**config.mk**
```make
export PLATFORM = asap7
export DESIGN_NAME = key_event_decoder_flat
export DESIGN_NICKNAME = d
export VERILOG_FILES = /design/src/rtl/key_event_if.sv /design/src/rtl/key_event_decoder.sv /design/src/flat_wrapper.sv
export SDC_FILE = /design/constraint.sdc
export NUM_CORES = 1
export LEC_CHECK = 0
export BUFFER_PORTS_ARGS = -buffer_cell BUFx2_ASAP7_75t_R
export CAP_MARGIN = 20
export CORE_MARGIN = 0.5
export CORE_UTILIZATION = 25
export CORNER = BC
export CTS_CLUSTER_DIAMETER = 20
export CTS_CLUSTER_SIZE = 12
export DETAILED_ROUTE_END_ITERATION = 7
export GPL_ROUTABILITY_DRIVEN = 0
export PLACE_DENSITY_LB_ADDON = 0.08
export SKIP_LAST_GASP = 1
export SLEW_MARGIN = 20
export SYNTH_ARGS = -nofsm -noshare
export SYNTH_HDL_FRONTEND = slang
export SYNTH_SLANG_ARGS = --single-unit
```
**constraint.sdc**
```tcl
# times in ps, capacitances in fF
create_clock -name clk -period 430 [get_ports clk]
set_clock_uncertainty 10 [all_clocks]
set_input_delay 21.5 -clock clk [delete_from_list [all_inputs] [get_ports clk]]
set_output_delay 21.5 -clock clk [all_outputs]
set_load 2 [all_outputs]
```
**src/rtl/key_event_if.sv**
```systemverilog
// Key channel bundle: raw active-low KEY pins in, debounced level and event pulses out.
interface key_event_if #(
  parameter int unsigned NKEYS = 4
) ();
  logic [NKEYS-1:0] key_n;
  logic [NKEYS-1:0] pressed;
  logic [NKEYS-1:0] press;
  logic [NKEYS-1:0] release_evt;
  logic [NKEYS-1:0] short_press;
  logic [NKEYS-1:0] long_press;
  logic [NKEYS-1:0] repeat_evt;

  // The decoder side: samples the pins, drives the events.
  modport master (
    input  key_n,
    output pressed, press, release_evt, short_press, long_press, repeat_evt
  );

  modport slave (
    output key_n,
    input  pressed, press, release_evt, short_press, long_press, repeat_evt
  );
endinterface

```
**src/rtl/key_event_decoder.sv**
```systemverilog
// Per-key synchroniser, debouncer and press/release/short/long/auto-repeat event generator.
// Channels are fully independent; every event is a registered single-cycle pulse.
module key_event_decoder #(
  parameter int unsigned NKEYS    = 4,
  parameter int unsigned DEB_CYC  = 1000000,
  parameter int unsigned LONG_CYC = 50000000,
  parameter int unsigned REP_CYC  = 5000000
) (
  input  logic        clk,
  input  logic        reset_n,
  key_event_if.master ev
);

  localparam int unsigned DebW  = (DEB_CYC > 1) ? $clog2(DEB_CYC) : 1;
  localparam int unsigned LongW = (LONG_CYC > 1) ? $clog2(LONG_CYC) : 1;
  localparam int unsigned RepW  = (REP_CYC > 1) ? $clog2(REP_CYC) : 1;

  localparam logic [DebW-1:0]  DebMax  = DebW'(DEB_CYC - 1);
  localparam logic [LongW-1:0] LongMax = LongW'(LONG_CYC - 1);
  localparam logic [RepW-1:0]  RepMax  = RepW'(REP_CYC - 1);

  typedef enum logic [1:0] {StIdle, StHeld, StLong} state_e;

  logic [NKEYS-1:0] pressed_w;
  logic [NKEYS-1:0] press_w;
  logic [NKEYS-1:0] release_w;
  logic [NKEYS-1:0] short_w;
  logic [NKEYS-1:0] long_w;
  logic [NKEYS-1:0] repeat_w;

  for (genvar k = 0; k < NKEYS; k++) begin : g_key
    logic [1:0]       sync_q;
    logic             sync_lvl;
    logic             stable_q, stable_d;
    logic             rise, fall;
    logic [DebW-1:0]  deb_cnt_q, deb_cnt_d;
    logic [LongW-1:0] hold_cnt_q, hold_cnt_d;
    logic [RepW-1:0]  rep_cnt_q, rep_cnt_d;
    state_e           state_q, state_d;
    logic             press_q, press_d;
    logic             release_q, release_d;
    logic             short_q, short_d;
    logic             long_q, long_d;
    logic             repeat_q, repeat_d;

    // Synchroniser holds the raw pin level, so its reset value of 1 means released.
    assign sync_lvl = ~sync_q[1];

    always_comb begin
      stable_d  = stable_q;
      deb_cnt_d = '0;
      if (sync_lvl != stable_q) begin
        if (deb_cnt_q == DebMax) begin
          stable_d = sync_lvl;
        end else begin
          deb_cnt_d = deb_cnt_q + DebW'(1);
        end
      end
    end

    // Events key off the debounced edge being committed this cycle, not the old level.
    assign rise = ~stable_q & stable_d;
    assign fall = stable_q & ~stable_d;

    always_comb begin
      state_d    = state_q;
      hold_cnt_d = hold_cnt_q;
      rep_cnt_d  = rep_cnt_q;
      press_d    = 1'b0;
      release_d  = 1'b0;
      short_d    = 1'b0;
      long_d     = 1'b0;
      repeat_d   = 1'b0;
      unique case (state_q)
        StIdle: begin
          hold_cnt_d = '0;
          rep_cnt_d  = '0;
          if (rise) begin
            press_d = 1'b1;
            state_d = StHeld;
          end
        end
        StHeld: begin
          if (fall) begin
            release_d  = 1'b1;
            short_d    = 1'b1;
            hold_cnt_d = '0;
            state_d    = StIdle;
          end else if (hold_cnt_q == LongMax) begin
            long_d     = 1'b1;
            repeat_d   = 1'b1;
            hold_cnt_d = '0;
            rep_cnt_d  = '0;
            state_d    = StLong;
          end else begin
            hold_cnt_d = hold_cnt_q + LongW'(1);
          end
        end
        StLong: begin
          if (fall) begin
            release_d = 1'b1;
            rep_cnt_d = '0;
            state_d   = StIdle;
          end else if (rep_cnt_q == RepMax) begin
            repeat_d  = 1'b1;
            rep_cnt_d = '0;
          end else begin
            rep_cnt_d = rep_cnt_q + RepW'(1);
          end
        end
        default: state_d = StIdle;
      endcase
    end

    always_ff @(posedge clk or negedge reset_n) begin
      if (!reset_n) begin
        sync_q     <= 2'b11;
        stable_q   <= 1'b0;
        deb_cnt_q  <= '0;
        hold_cnt_q <= '0;
        rep_cnt_q  <= '0;
        state_q    <= StIdle;
        press_q    <= 1'b0;
        release_q  <= 1'b0;
        short_q    <= 1'b0;
        long_q     <= 1'b0;
        repeat_q   <= 1'b0;
      end else begin
        sync_q     <= {sync_q[0], ev.key_n[k]};
        stable_q   <= stable_d;
        deb_cnt_q  <= deb_cnt_d;
        hold_cnt_q <= hold_cnt_d;
        rep_cnt_q  <= rep_cnt_d;
        state_q    <= state_d;
        press_q    <= press_d;
        release_q  <= release_d;
        short_q    <= short_d;
        long_q     <= long_d;
        repeat_q   <= repeat_d;
      end
    end

    assign pressed_w[k] = stable_q;
    assign press_w[k]   = press_q;
    assign release_w[k] = release_q;
    assign short_w[k]   = short_q;
    assign long_w[k]    = long_q;
    assign repeat_w[k]  = repeat_q;
  end

  assign ev.pressed     = pressed_w;
  assign ev.press       = press_w;
  assign ev.release_evt = release_w;
  assign ev.short_press = short_w;
  assign ev.long_press  = long_w;
  assign ev.repeat_evt  = repeat_w;

endmodule

```
**src/flat_wrapper.sv**
```systemverilog
// flat-port wrapper written by rule: the top's interface ports become plain ports
module key_event_decoder_flat 
#(
  parameter int unsigned NKEYS    = 4,
  parameter int unsigned DEB_CYC  = 1000000,
  parameter int unsigned LONG_CYC = 50000000,
  parameter int unsigned REP_CYC  = 5000000
)
  (clk, reset_n, ev_key_n, ev_pressed, ev_press, ev_release_evt, ev_short_press, ev_long_press, ev_repeat_evt);
  key_event_if #(.NKEYS(NKEYS)) ev_i ();
  input  logic clk;
  input  logic reset_n;
  input wire logic [$bits(ev_i.key_n)-1:0] ev_key_n;
  output wire logic [$bits(ev_i.pressed)-1:0] ev_pressed;
  output wire logic [$bits(ev_i.press)-1:0] ev_press;
  output wire logic [$bits(ev_i.release_evt)-1:0] ev_release_evt;
  output wire logic [$bits(ev_i.short_press)-1:0] ev_short_press;
  output wire logic [$bits(ev_i.long_press)-1:0] ev_long_press;
  output wire logic [$bits(ev_i.repeat_evt)-1:0] ev_repeat_evt;
  assign ev_i.key_n = ev_key_n;
  assign ev_pressed = ev_i.pressed;
  assign ev_press = ev_i.press;
  assign ev_release_evt = ev_i.release_evt;
  assign ev_short_press = ev_i.short_press;
  assign ev_long_press = ev_i.long_press;
  assign ev_repeat_evt = ev_i.repeat_evt;
  key_event_decoder #(.NKEYS(NKEYS), .DEB_CYC(DEB_CYC), .LONG_CYC(LONG_CYC), .REP_CYC(REP_CYC)) u_core (.clk(clk), .reset_n(reset_n), .ev(ev_i));
endmodule
```
==> results of run 1 <==
==> power groups by stage <==
stage | Clock [mW] | Sequential (mW) | Combinational [mW]
final | 1.07 | 0.622 | 0.0763
after global routing | 1.14 | 0.622 | 0.0838
after CTS | 1.11 | 0.622 | 0.0772
after detailed placement | 0 | 0.635 | 0.0692
after global placement | 0 | 0.635 | 0.0690
after floorplan | 0 | 0.634 | 0.0400
==> worst min-delay path: stages <==
cell and delay (ps):
BUFx2 10, BUFx2 11, BUFx2 11, BUFx2 12
BUFx6f 12, BUFx3 28
==> synthesized netlist by cell type <==
master / instances / share of area [%]
DFFASRHQNx1: 316 / 50
AND3x1: 177 / 6.4
OR3x1: 123 / 4.5
NAND2x1: 119 / 4.3
INVx1: 114 / 2.1
AND2x2: 95 / 3.5
OR4x1: 89 / 3.8
OAI21x1: 82 / 4.0
BUFx2: 72 / 2.2
OR2x2: 70 / 2.5
XOR2x2: 60 / 4.0
OR5x1: 48 / 2.3
NOR2x1: 42 / 1.5
AND4x1: 31 / 1.3
OA211x2: 28 / 1.4
XNOR2x2: 24 / 1.6
AO21x1: 23 / 0.84
AND5x1: 22 / 1.1
OA21x2: 22 / 0.93
AOI21x1: 8 / 0.39
OAI22x1: 7 / 0.42
NOR3x1: 5 / 0.33
AO32x1: 3 / 0.15
AO211x2: 2 / 0.19
AOI22x1: 2 / 0.12
BUFx3: 2 / 0.073
NAND3x1: 2 / 0.13
AO31x2: 1 / 0.097
TIEHIx1: 1 / 0.018
==> timing repair <==
| item | 4_1_cts | 5_1_grt |
|---|---|---|
| hold endpoints to repair | 113 | 0 |
| hold buffers | 35 | 0 |
| setup endpoints to repair | 0 | 0 |
==> registers in the layout, indices dropped and copies added, names as in the netlist <==
| signal | cells |
|---|---|
| u_core.g_key.release_q | 4 |
| u_core.g_key.short_q | 4 |
| u_core.g_key.press_q | 4 |
| u_core.g_key.long_q | 4 |
| u_core.g_key.hold_cnt_q | 104 |
| u_core.g_key.stable_q | 4 |
| u_core.g_key.deb_cnt_q | 80 |
| u_core.g_key.rep_cnt_q | 92 |
| u_core.g_key.sync_q | 8 |
| u_core.g_key.state_q | 8 |
| u_core.g_key.repeat_q | 4 |
==> per-layer routing <==
metal  share of wire [%]  track usage (%)
M2                    46             14.1
M3                    48             11.1
M4                   3.7            0.923
M5                   2.2            0.967
M6                     0                0
M7                     0                0
==> metrics by stage <==
step	utilization (%)	setup slack [ps]	instances	power, mW
final	28.6	90.8	2222	1.77
after global routing	28.6	76.9	2222	1.85
after CTS	28.6	88.2	2222	1.80
after detailed placement	27.3	93.8	2155	0.704
after global placement	27.3	96.7	2155	0.704
after floorplan	-	115	1905	0.674
==> logic make-up (layout without fill, tap and decap cells) <==
group                     Yosys count  after routing  share of synthesized area, %
xor gates and xnor gates           84             84                          5.60
buffers and inverters             188            219                          4.33
other                               1            316                        0.0182
AOI/OAI and AO/OA                 178            178                          8.48
and+or+nand+nor                   823            823                          31.7
DFF                               316            316                          49.8
==> cell type report <==
type	instances	share of cell area (%)
Clock inverter	1	0.118
Clock buffer	31	3.49
Sequential cell	316	43.9
Inverter	114	1.83
Tap cell	286	3.06
Timing Repair Buffer	73	2.11
Tie cell	316	5.07
Multi-Input combinational cell	1085	40.4
==> final timing paths <==
check	from	end	depth (start not counted)
setup / recovery	u_core.g_key[0].deb_cnt_q[0]$_DFF_PN0_	u_core.g_key[0].deb_cnt_q[19]$_DFF_PN0_	7
hold / removal	reset_n	u_core.g_key[2].rep_cnt_q[6]$_DFFE_PN0P_	6
setup reg to reg	u_core.g_key[0].deb_cnt_q[0]$_DFF_PN0_	u_core.g_key[0].deb_cnt_q[19]$_DFF_PN0_	7
hold reg to reg	u_core.g_key[0].sync_q[0]$_DFF_PN1_	u_core.g_key[0].sync_q[1]$_DFF_PN1_	1
max in group asynchronous	reset_n	u_core.g_key[3].sync_q[0]$_DFF_PN1_	6
min in group clk	ev_key_n[3]	u_core.g_key[3].sync_q[0]$_DFF_PN1_	8
==> key figures, run 1 <==
Setup path
  – Reg2Reg Setup Slack: 91 ps
  – Critical path buffers and inverters: 0
  – Slowest stage delay, CP: approximately 59 ps
  – Setup CP Type: reg2reg
  – Worst setup SP type: flop
  – CP max FO: 9
  – CP endpoint kind: flop
  – Family with the most delay on the worst path: simple AND/OR/NAND/NOR gates
  – Crit path cell chain: OR5x1, OR5x1, OR4x1, OR4x1, OR3x1, XOR2x2, AND2x2
  – Slowest CP cell: OR5x1
  – Required @ worst endpoint: between 400 and 500 ps
  – CP Data Arrival Time: roughly 390 ps

Layout
  – FF+latch area: ~120 um2
  – Filler Cell Count: about 4400
  – Fraction of layout cells with a size suffix above 1: around a fifth
  – Layout area overhead: 13.4%
  – Antenna diode count: 0
  – Nets: between 1500 and 2000
  – Multi-input gate area: 110 um2
  – Design area: between 200 and 300 um2
  – Commonest non-fill, non-tap cells in the layout: DFFASRHQNx1, TIEHIx1, AND3x1, OR3x1, NAND2x1

Yosys
  – Synth Register Bits: between 300 and 400
  – Mapped cell area: 240 um2
  – Register area share after synthesis: about 50%
  – Post-Syn Instances: ~1600
  – Avg Inst Size Synth: between 0.15 and 0.2 um2
  – Yosys warns: 1
  – Synth unique cells: 29

Clock tree
  – Root buf cell: BUFx8
  – Clock Latency Late Sink: 77 ps
  – CTS tree: done
  – Number of buffers created by CTS: 30
  – CTS max path bufs: 3
  – Clock sinks: around 320
  – Postcts setup bufs: 0
  – Reg clk slew, reported paths: 10 ps
  – Htree depth: 1

Route
  – Vias/cell: roughly 7.1
  – Wl on M2: ~2200 um
  – Detailed Route WL: between 4000 and 5000 um
  – Drt initial violations: around 290
  – Wire per inst: 2.16 um
  – M3 wire len: ~2300 um
  – Detailed Routing Iterations Pass 1: 3
  – DRC Markers: 0
  – Routed Antenna Nets: 0
  – Routed via count: 15700
  – M4 wire len: around 180 um

Global route
  – Total Routing Usage GR: ~5.5%
  – Vias in the first global route: approximately 15000
  – Largest net degree at the start of global routing: 72
  – Total gr overflow: 0
  – Global-route wire length before repair: 7660 um

Job
  – Maxcap violations: 0

Power and ir drop
  – Net Sw Frac: around 28%
  – Net Sw Power: between 0.5 and 0.6 mW
  – Combinational share of power: 4.3%
  – Internal power of the cells: 1.27 mW
  – Clock power frac: just over 60%
  – Seq pwr share: about a third
  – Maximum VDD drop: approximately 0.004 V
  – LEAKAGE: 123 nW
  – Pwr Density: about 6500 nW/um2

Timing
  – Worst-Margin Slew: about 140 ps
  – Hold_ws: 2.25 ps
  – Setup TNS: 0 ps
  – # setup viols final: 0
  – Period utilization: ~79%
  – Max frequency: approximately 2900 MHz
  – Final min period: between 300 and 400 ps
  – RSZ-0062 raised after global routing: no
  – Hold Vio Cnt, Final: 0
  – Max Transition Viols Final: 0
  – Relative slew slack: 54.8%

Floorplanning
  – Row count: 114
  – Die W: roughly 32 um
  – Die height: ~32 um
  – Die ar.: slightly above 1000 um2
  – Initial Utilization: between 20 and 30%
  – I/O pin count: 30
  – Core ar.: about 950 um2

Place
  – Hpwl dp: a little over 3000 um
  – Number of port buffers: 29
  – Placed Area: around 260 um2

Hold path
  – Hold WC Path Type: in2async

Outcome
  – Run status: complete, no violations
Power figures use the tool's default switching activity.
==> run 2: changes to the inputs <==
==> constraint.sdc (replaced) <==
# times in ps, capacitances in fF
create_clock -name clk -period 329 [get_ports clk]
set_clock_uncertainty 10 [all_clocks]
set_input_delay 16.45 -clock clk [delete_from_list [all_inputs] [get_ports clk]]
set_output_delay 16.45 -clock clk [all_outputs]
set_load 2 [all_outputs]
==> run 2 against run 1 <==
  * Clock power rose by 31%
  * Count of clock-buffer cells in the layout stayed put
  * Hold slack improved by 3.1 ps
  * Final cell count increased by 1.7%
  * Via count fell by 0.20%
  * Global-route usage decreased by 0.080 points
  * Cell area is 1.2% higher
  * Power is 31% higher
  * Combinational power is 31% higher
  * Routed wire length shrank 1.8%
  * Sequential power increased by 31%
  * Setup slack got worse by 68 ps
  * Critical path type unchanged
  * Critical endpoint is now u_core.g_key[0].hold_cnt_q[25]$_DFFE_PN0P_
==> key figures, run 2 (synthesized netlist as in run 1, its figures left out) <==
Power and ir drop
  – LEAKAGE: around 130 nW
  – Pwr Density: ~8400 nW/um2
  – Tot Pwr: between 2 and 2.5 mW
  – Maximum VDD drop: around 0.004 V

Timing
  – Worst-Margin Slew: around 170 ps
  – Period utilization: between 90% and 100%
  – Max frequency: 3270 MHz
  – Hold Vio Cnt, Final: 0
  – # setup viols final: 0
  – Relative slew slack: 48.4%
  – RSZ-0062 raised after global routing: no
  – Max Transition Viols Final: 0
  – Setup WS post-layout: 23.1 ps
  – Setup TNS: 0 ps
  – Final min period: a little over 300 ps

Job
  – Maxcap violations: 0

Route
  – Routed Antenna Nets: 0
  – Wire per inst: 2.09 um
  – Uppermost routed layer: M5
  – M3 wire len: 2250 um
  – Drt initial violations: ~320
  – M4 wire len: between 200 and 250 um
  – Wl on M2: 2160 um
  – Detailed Route WL: approximately 4700 um
  – DRC Markers: 0
  – Routed via count: approximately 16000
  – Detailed Routing Iterations Pass 1: 4
  – Vias/cell: around 7.0

Setup path
  – Worst setup SP type: flop
  – CP endpoint kind: flop
  – Critical path buffers and inverters: 1
  – Slowest stage delay, CP: 52 ps
  – CP Data Arrival Time: around 360 ps
  – Crit path cell chain: OR4x1, OR4x1, OR5x1, BUFx3, OR5x1, NOR2x1, XNOR2x2, AND2x2
  – CP max FO: 6
  – Setup CP Type: reg2reg
  – Slowest CP cell: DFFASRHQNx1
  – Required @ worst endpoint: about 380 ps
  – Family with the most delay on the worst path: simple AND/OR/NAND/NOR gates

Place
  – Post-Place Setup Slack: around 26 ps
  – Placed cells: about 2200
  – Number of port buffers: 29
  – Hpwl dp: around 3100 um

Layout
  – Layout area overhead: 14.8%
  – Number of flip-flops in the largest register: between 100 and 150
  – Final core utilization: between 20% and 30%
  – Biggest regs: u_core.g_key.hold_cnt_q: 104 flops, u_core.g_key.rep_cnt_q: 92 flops, u_core.g_key.deb_cnt_q: 80 flops
  – Antenna diode count: 0
  – Fraction of layout cells with a size suffix above 1: 22.5%
  – Commonest non-fill, non-tap cells in the layout: DFFASRHQNx1, TIEHIx1, AND3x1, OR3x1, NAND2x1
  – Final std cells w/o fill: roughly 2300
  – Biggest register: u_core.g_key.hold_cnt_q
  – Nets: between 1500 and 2000

Floorplanning
  – I/O pin count: 30
  – Initial Utilization: 25.2%
  – Core ar.: ~950 um2
  – Die ar.: 1020 um2
  – Row count: between 100 and 150
  – Die W: 32.0 um
  – Die height: 32.0 um

Clock tree
  – Htree depth: 1
  – Number of buffers created by CTS: 30
  – CTS tree: done
  – Clock Latency Late Sink: 79 ps
  – CTS max path bufs: 3
  – Root buf cell: BUFx8
  – Clock sinks: 316
  – Reg clk slew, reported paths: around 10 ps
  – Postcts setup bufs: 0

Outcome
  – Run status: complete, no violations

Global route
  – Total Routing Usage GR: under 10%
  – Global-route wire length before repair: 7580 um
  – Total gr overflow: 0
  – Largest net degree at the start of global routing: 51
  – Vias in the first global route: 14500

Hold path
  – Hold WC Path Type: in2async
-- run 2: cell count changes in the layout (fill, tap and decap cells not counted) --
cell / previous run / this run
BUFx8: 4 / 3
BUFx3: 7 / 46
-- run 2: metal layers --
layer,track usage [%],vias up
M7,0,-
M6,0,0
M5,0.944,0
M4,1.00,67
M3,10.7,465
M2,14.1,9164
M1,-,6012
-- run 2: final cells by class --
| class | instances | area [um2] |
|---|---|---|
| clock inverter | 1 | 0.321 |
| multi-input combinational | 1085 | 110 |
| inverter | 114 | 4.99 |
| tap | 286 | 8.34 |
| timing repair buffer | 111 | 8.98 |
| clock buffer | 31 | 9.51 |
| tie | 316 | 13.8 |
| sequential | 316 | 120 |
| fill | 4391 | 676 |
-- run 2: worst paths after layout --
path,cells past startpoint,endpoint,startpoint,slack [ps]
setup / recovery,8,u_core.g_key[0].hold_cnt_q[25]$_DFFE_PN0P_,u_core.g_key[0].hold_cnt_q[1]$_DFFE_PN0P_,23
min in group clk,8,u_core.g_key[3].sync_q[0]$_DFF_PN1_,ev_key_n[3],10
hold / removal,6,u_core.g_key[1].hold_cnt_q[18]$_DFFE_PN0P_,reset_n,5
max in group asynchronous,7,u_core.g_key[3].sync_q[0]$_DFF_PN1_,reset_n,175
hold reg to reg,1,u_core.g_key[0].sync_q[1]$_DFF_PN1_,u_core.g_key[0].sync_q[0]$_DFF_PN1_,20
setup reg to reg,8,u_core.g_key[0].hold_cnt_q[25]$_DFFE_PN0P_,u_core.g_key[0].hold_cnt_q[1]$_DFFE_PN0P_,23
-- run 2: power breakdown --
part | leakage [nW] | switching (mW) | internal [mW] | total [mW]
Combinational | 87.1 | 0.0768 | 0.0229 | 0.0998
Clock | 9.68 | 0.568 | 0.830 | 1.40
Sequential | 31.6 | 0.00709 | 0.805 | 0.812
Total | 128 | 0.652 | 1.66 | 2.31
-- run 2: through the flow --
step	area, um2	hold WS (ps)
6_report	276	5.36
5_1_grt	276	3.93
4_1_cts	276	1.41
3_5_place_dp	264	7.13
3_3_place_gp	264	7.18
2_1_floorplan	254	-19.3
-- run 2: worst register-to-register path, stage delays in order, from the launching register on --
cell         delay (ps)
DFFASRHQNx1          52
OR4x1                41
OR4x1                40
OR5x1                40
BUFx3                19
OR5x1                41
NOR2x1               11
XNOR2x2              22
AND2x2               14
-- run 2: timing repair --
item,4_1_cts,5_1_grt
gates resized for setup,0,0
endpoints found under the hold margin,320,0
hold buffers,34,0
==> run 3: changes to the inputs <==
--- a/config.mk
+++ b/config.mk
@@ -7,7 +7,7 @@
 export LEC_CHECK = 0
 export BUFFER_PORTS_ARGS = -buffer_cell BUFx2_ASAP7_75t_R
 export CAP_MARGIN = 20
-export CORE_MARGIN = 0.5
+export CORE_MARGIN = 2
 export CORE_UTILIZATION = 25
 export CORNER = BC
 export CTS_CLUSTER_DIAMETER = 20
==> run 3 against run 2 <==
  * Sequential power about the same
  * Power increased by 0.10%
  * Critical path depth decreased by 1
  * Critical path type unchanged
==> key figures, run 3 (synthesized netlist as in run 1, its figures left out) <==
Outcome
  – Run status: complete, no violations

Timing
  – # setup viols final: 0
  – Max Transition Viols Final: 0
  – Relative slew slack: 50.0%
  – Setup TNS: 0 ps
  – Period utilization: between 90% and 100%
  – Hold Vio Cnt, Final: 0
  – Final min period: 308 ps
  – Max frequency: 3240 MHz
  – RSZ-0062 raised after global routing: no
  – Worst-Margin Slew: about 160 ps

Power and ir drop
  – Seq pwr share: a little over a third
  – LEAKAGE: 129 nW
  – Combinational share of power: roughly 4.4%
  – Clock power frac: around three fifths
  – Internal power of the cells: between 1.5 and 2 mW
  – Net Sw Power: roughly 0.65 mW
  – Maximum VDD drop: 0.00578 V
  – Tot Pwr: approximately 2.3 mW
  – Pwr Density: between 8000 and 9000 nW/um2
  – Net Sw Frac: between 20% and 30%

Clock tree
  – CTS Hold Bufs: 36
  – Htree depth: 1
  – Number of buffers created by CTS: 30
  – Clock sinks: 316
  – CTS max path bufs: 3
  – Postcts setup bufs: 0
  – CTS tree: done
  – Clock Latency Late Sink: about 80 ps
  – Root buf cell: BUFx8
  – Reg clk slew, reported paths: around 10 ps

Place
  – Number of port buffers: 29
  – Hpwl dp: ~3200 um

Floorplanning
  – Die height: approximately 35 um
  – Core ar.: ~950 um2
  – I/O pin count: 30
  – Die ar.: between 1000 and 1500 um2
  – Die W: 35.0 um
  – Initial Utilization: between 20% and 30%
  – Row count: about 110

Layout
  – Multi-input gate area: about 110 um2
  – Number of flip-flops in the largest register: about 100
  – Nets: roughly 2000
  – FF+latch area: around 120 um2
  – Fraction of layout cells with a size suffix above 1: between 20% and 30%
  – Antenna diode count: 0
  – Biggest regs: u_core.g_key.hold_cnt_q: 104 flops, u_core.g_key.rep_cnt_q: 92 flops, u_core.g_key.deb_cnt_q: 80 flops
  – Layout area overhead: 15.1%
  – Filler Cell Count: between 4000 and 5000
  – Commonest non-fill, non-tap cells in the layout: DFFASRHQNx1, TIEHIx1, AND3x1, OR3x1, NAND2x1
  – Biggest register: u_core.g_key.hold_cnt_q

Route
  – Routed via count: roughly 16000
  – Detailed Route WL: ~4900 um
  – Wire per inst: ~2.2 um
  – Drt initial violations: roughly 350
  – DRC Markers: 0
  – Detailed Routing Iterations Pass 1: 4
  – Vias/cell: between 6 and 7
  – Routed Antenna Nets: 0

Hold path
  – Hold WC Path Type: in2async

Global route
  – M3 Use GR: a little under a tenth
  – M4 usage: less than 1%
  – Vias in the first global route: approximately 15000
  – Total Routing Usage GR: around 4.7%
  – Largest net degree at the start of global routing: between 70 and 80
  – Busiest grt layer: M2
  – Global-route wire length before repair: ~7800 um
  – Routing usage on M2: between 10% and 20%
  – Total gr overflow: 0

Setup path
  – Required @ worst endpoint: ~380 ps
  – Crit path cell chain: OR5x1, OR5x1, OR5x1, OR3x1, OR3x1, XOR2x2, AND2x2
  – CP max FO: 5
  – Worst setup SP type: flop
  – Family with the most delay on the worst path: simple AND/OR/NAND/NOR gates
  – Slowest stage delay, CP: slightly above 50 ps
  – Slowest CP cell: DFFASRHQNx1
  – Setup CP Type: reg2reg
  – CP endpoint kind: flop
  – Critical path buffers and inverters: 0
  – CP Data Arrival Time: around 360 ps
  – Most frequent CP cell: OR5x1

Job
  – Maxcap violations: 0
run 3: power groups by stage:
stage          combinational, mW  clock [mW]  sequential, mW
2_1_floorplan             0.0523           0           0.829
3_3_place_gp              0.0924           0           0.830
3_5_place_dp              0.0926           0           0.830
4_1_cts                    0.104        1.45           0.813
5_1_grt                    0.112        1.49           0.812
6_report                   0.102        1.40           0.813
run 3: final cells by class:
| type | count | share of cell area (%) |
|---|---|---|
| clock buffers | 31 | 3.44 |
| well taps | 286 | 3.01 |
| repair buffers | 117 | 3.51 |
| flip-flops and latches | 316 | 43.3 |
| multi-input cells | 1085 | 39.8 |
| clock inverters | 1 | 0.116 |
| tie cells | 316 | 5.00 |
| inverters | 114 | 1.80 |
run 3: worst reg2reg max path, stage by stage, from the launching register on:
cell and delay, ps:
DFFASRHQNx1 51, OR5x1 48, OR5x1 41, OR5x1 45, OR3x1 32, OR3x1 27
XOR2x2 26, AND2x2 14
run 3: worst paths after layout:
| check | end | depth (start not counted) | slack [ps] | startpoint |
|---|---|---|---|---|
| hold reg to reg | u_core.g_key[2].sync_q[1]$_DFF_PN1_ | 1 | 19 | u_core.g_key[2].sync_q[0]$_DFF_PN1_ |
| setup reg to reg | u_core.g_key[3].deb_cnt_q[19]$_DFF_PN0_ | 7 | 21 | u_core.g_key[3].deb_cnt_q[1]$_DFF_PN0_ |
| hold / removal | u_core.g_key[3].hold_cnt_q[17]$_DFFE_PN0P_ | 6 | 9 | reset_n |
| min in group clk | u_core.g_key[3].sync_q[0]$_DFF_PN1_ | 8 | 12 | ev_key_n[3] |
| max in group asynchronous | u_core.g_key[3].sync_q[0]$_DFF_PN1_ | 7 | 173 | reset_n |
| setup / recovery | u_core.g_key[3].deb_cnt_q[19]$_DFF_PN0_ | 7 | 21 | u_core.g_key[3].deb_cnt_q[1]$_DFF_PN0_ |
run 3: metrics by stage:
step	instances	cell area, um2	utilization [%]	worst slack, ps	hold slack [ps]
final	2266	277	29.0	20.6	8.69
after global routing	2266	277	29.0	13.1	7.32
after CTS	2266	277	29.0	21.9	1.10
after detailed placement	2198	264	27.7	26.8	7.61
after global placement	2198	264	27.7	28.1	7.59
after floorplan	1905	254	-	14.3	-19.3
run 3: routing by layer:
layer / vias up / wire length [um]
M1: 6024 / -
M2: 9277 / 2220
M3: 369 / 2370
M4: 64 / 204
M5: 0 / 102
M6: 0 / 0
M7: - / 0
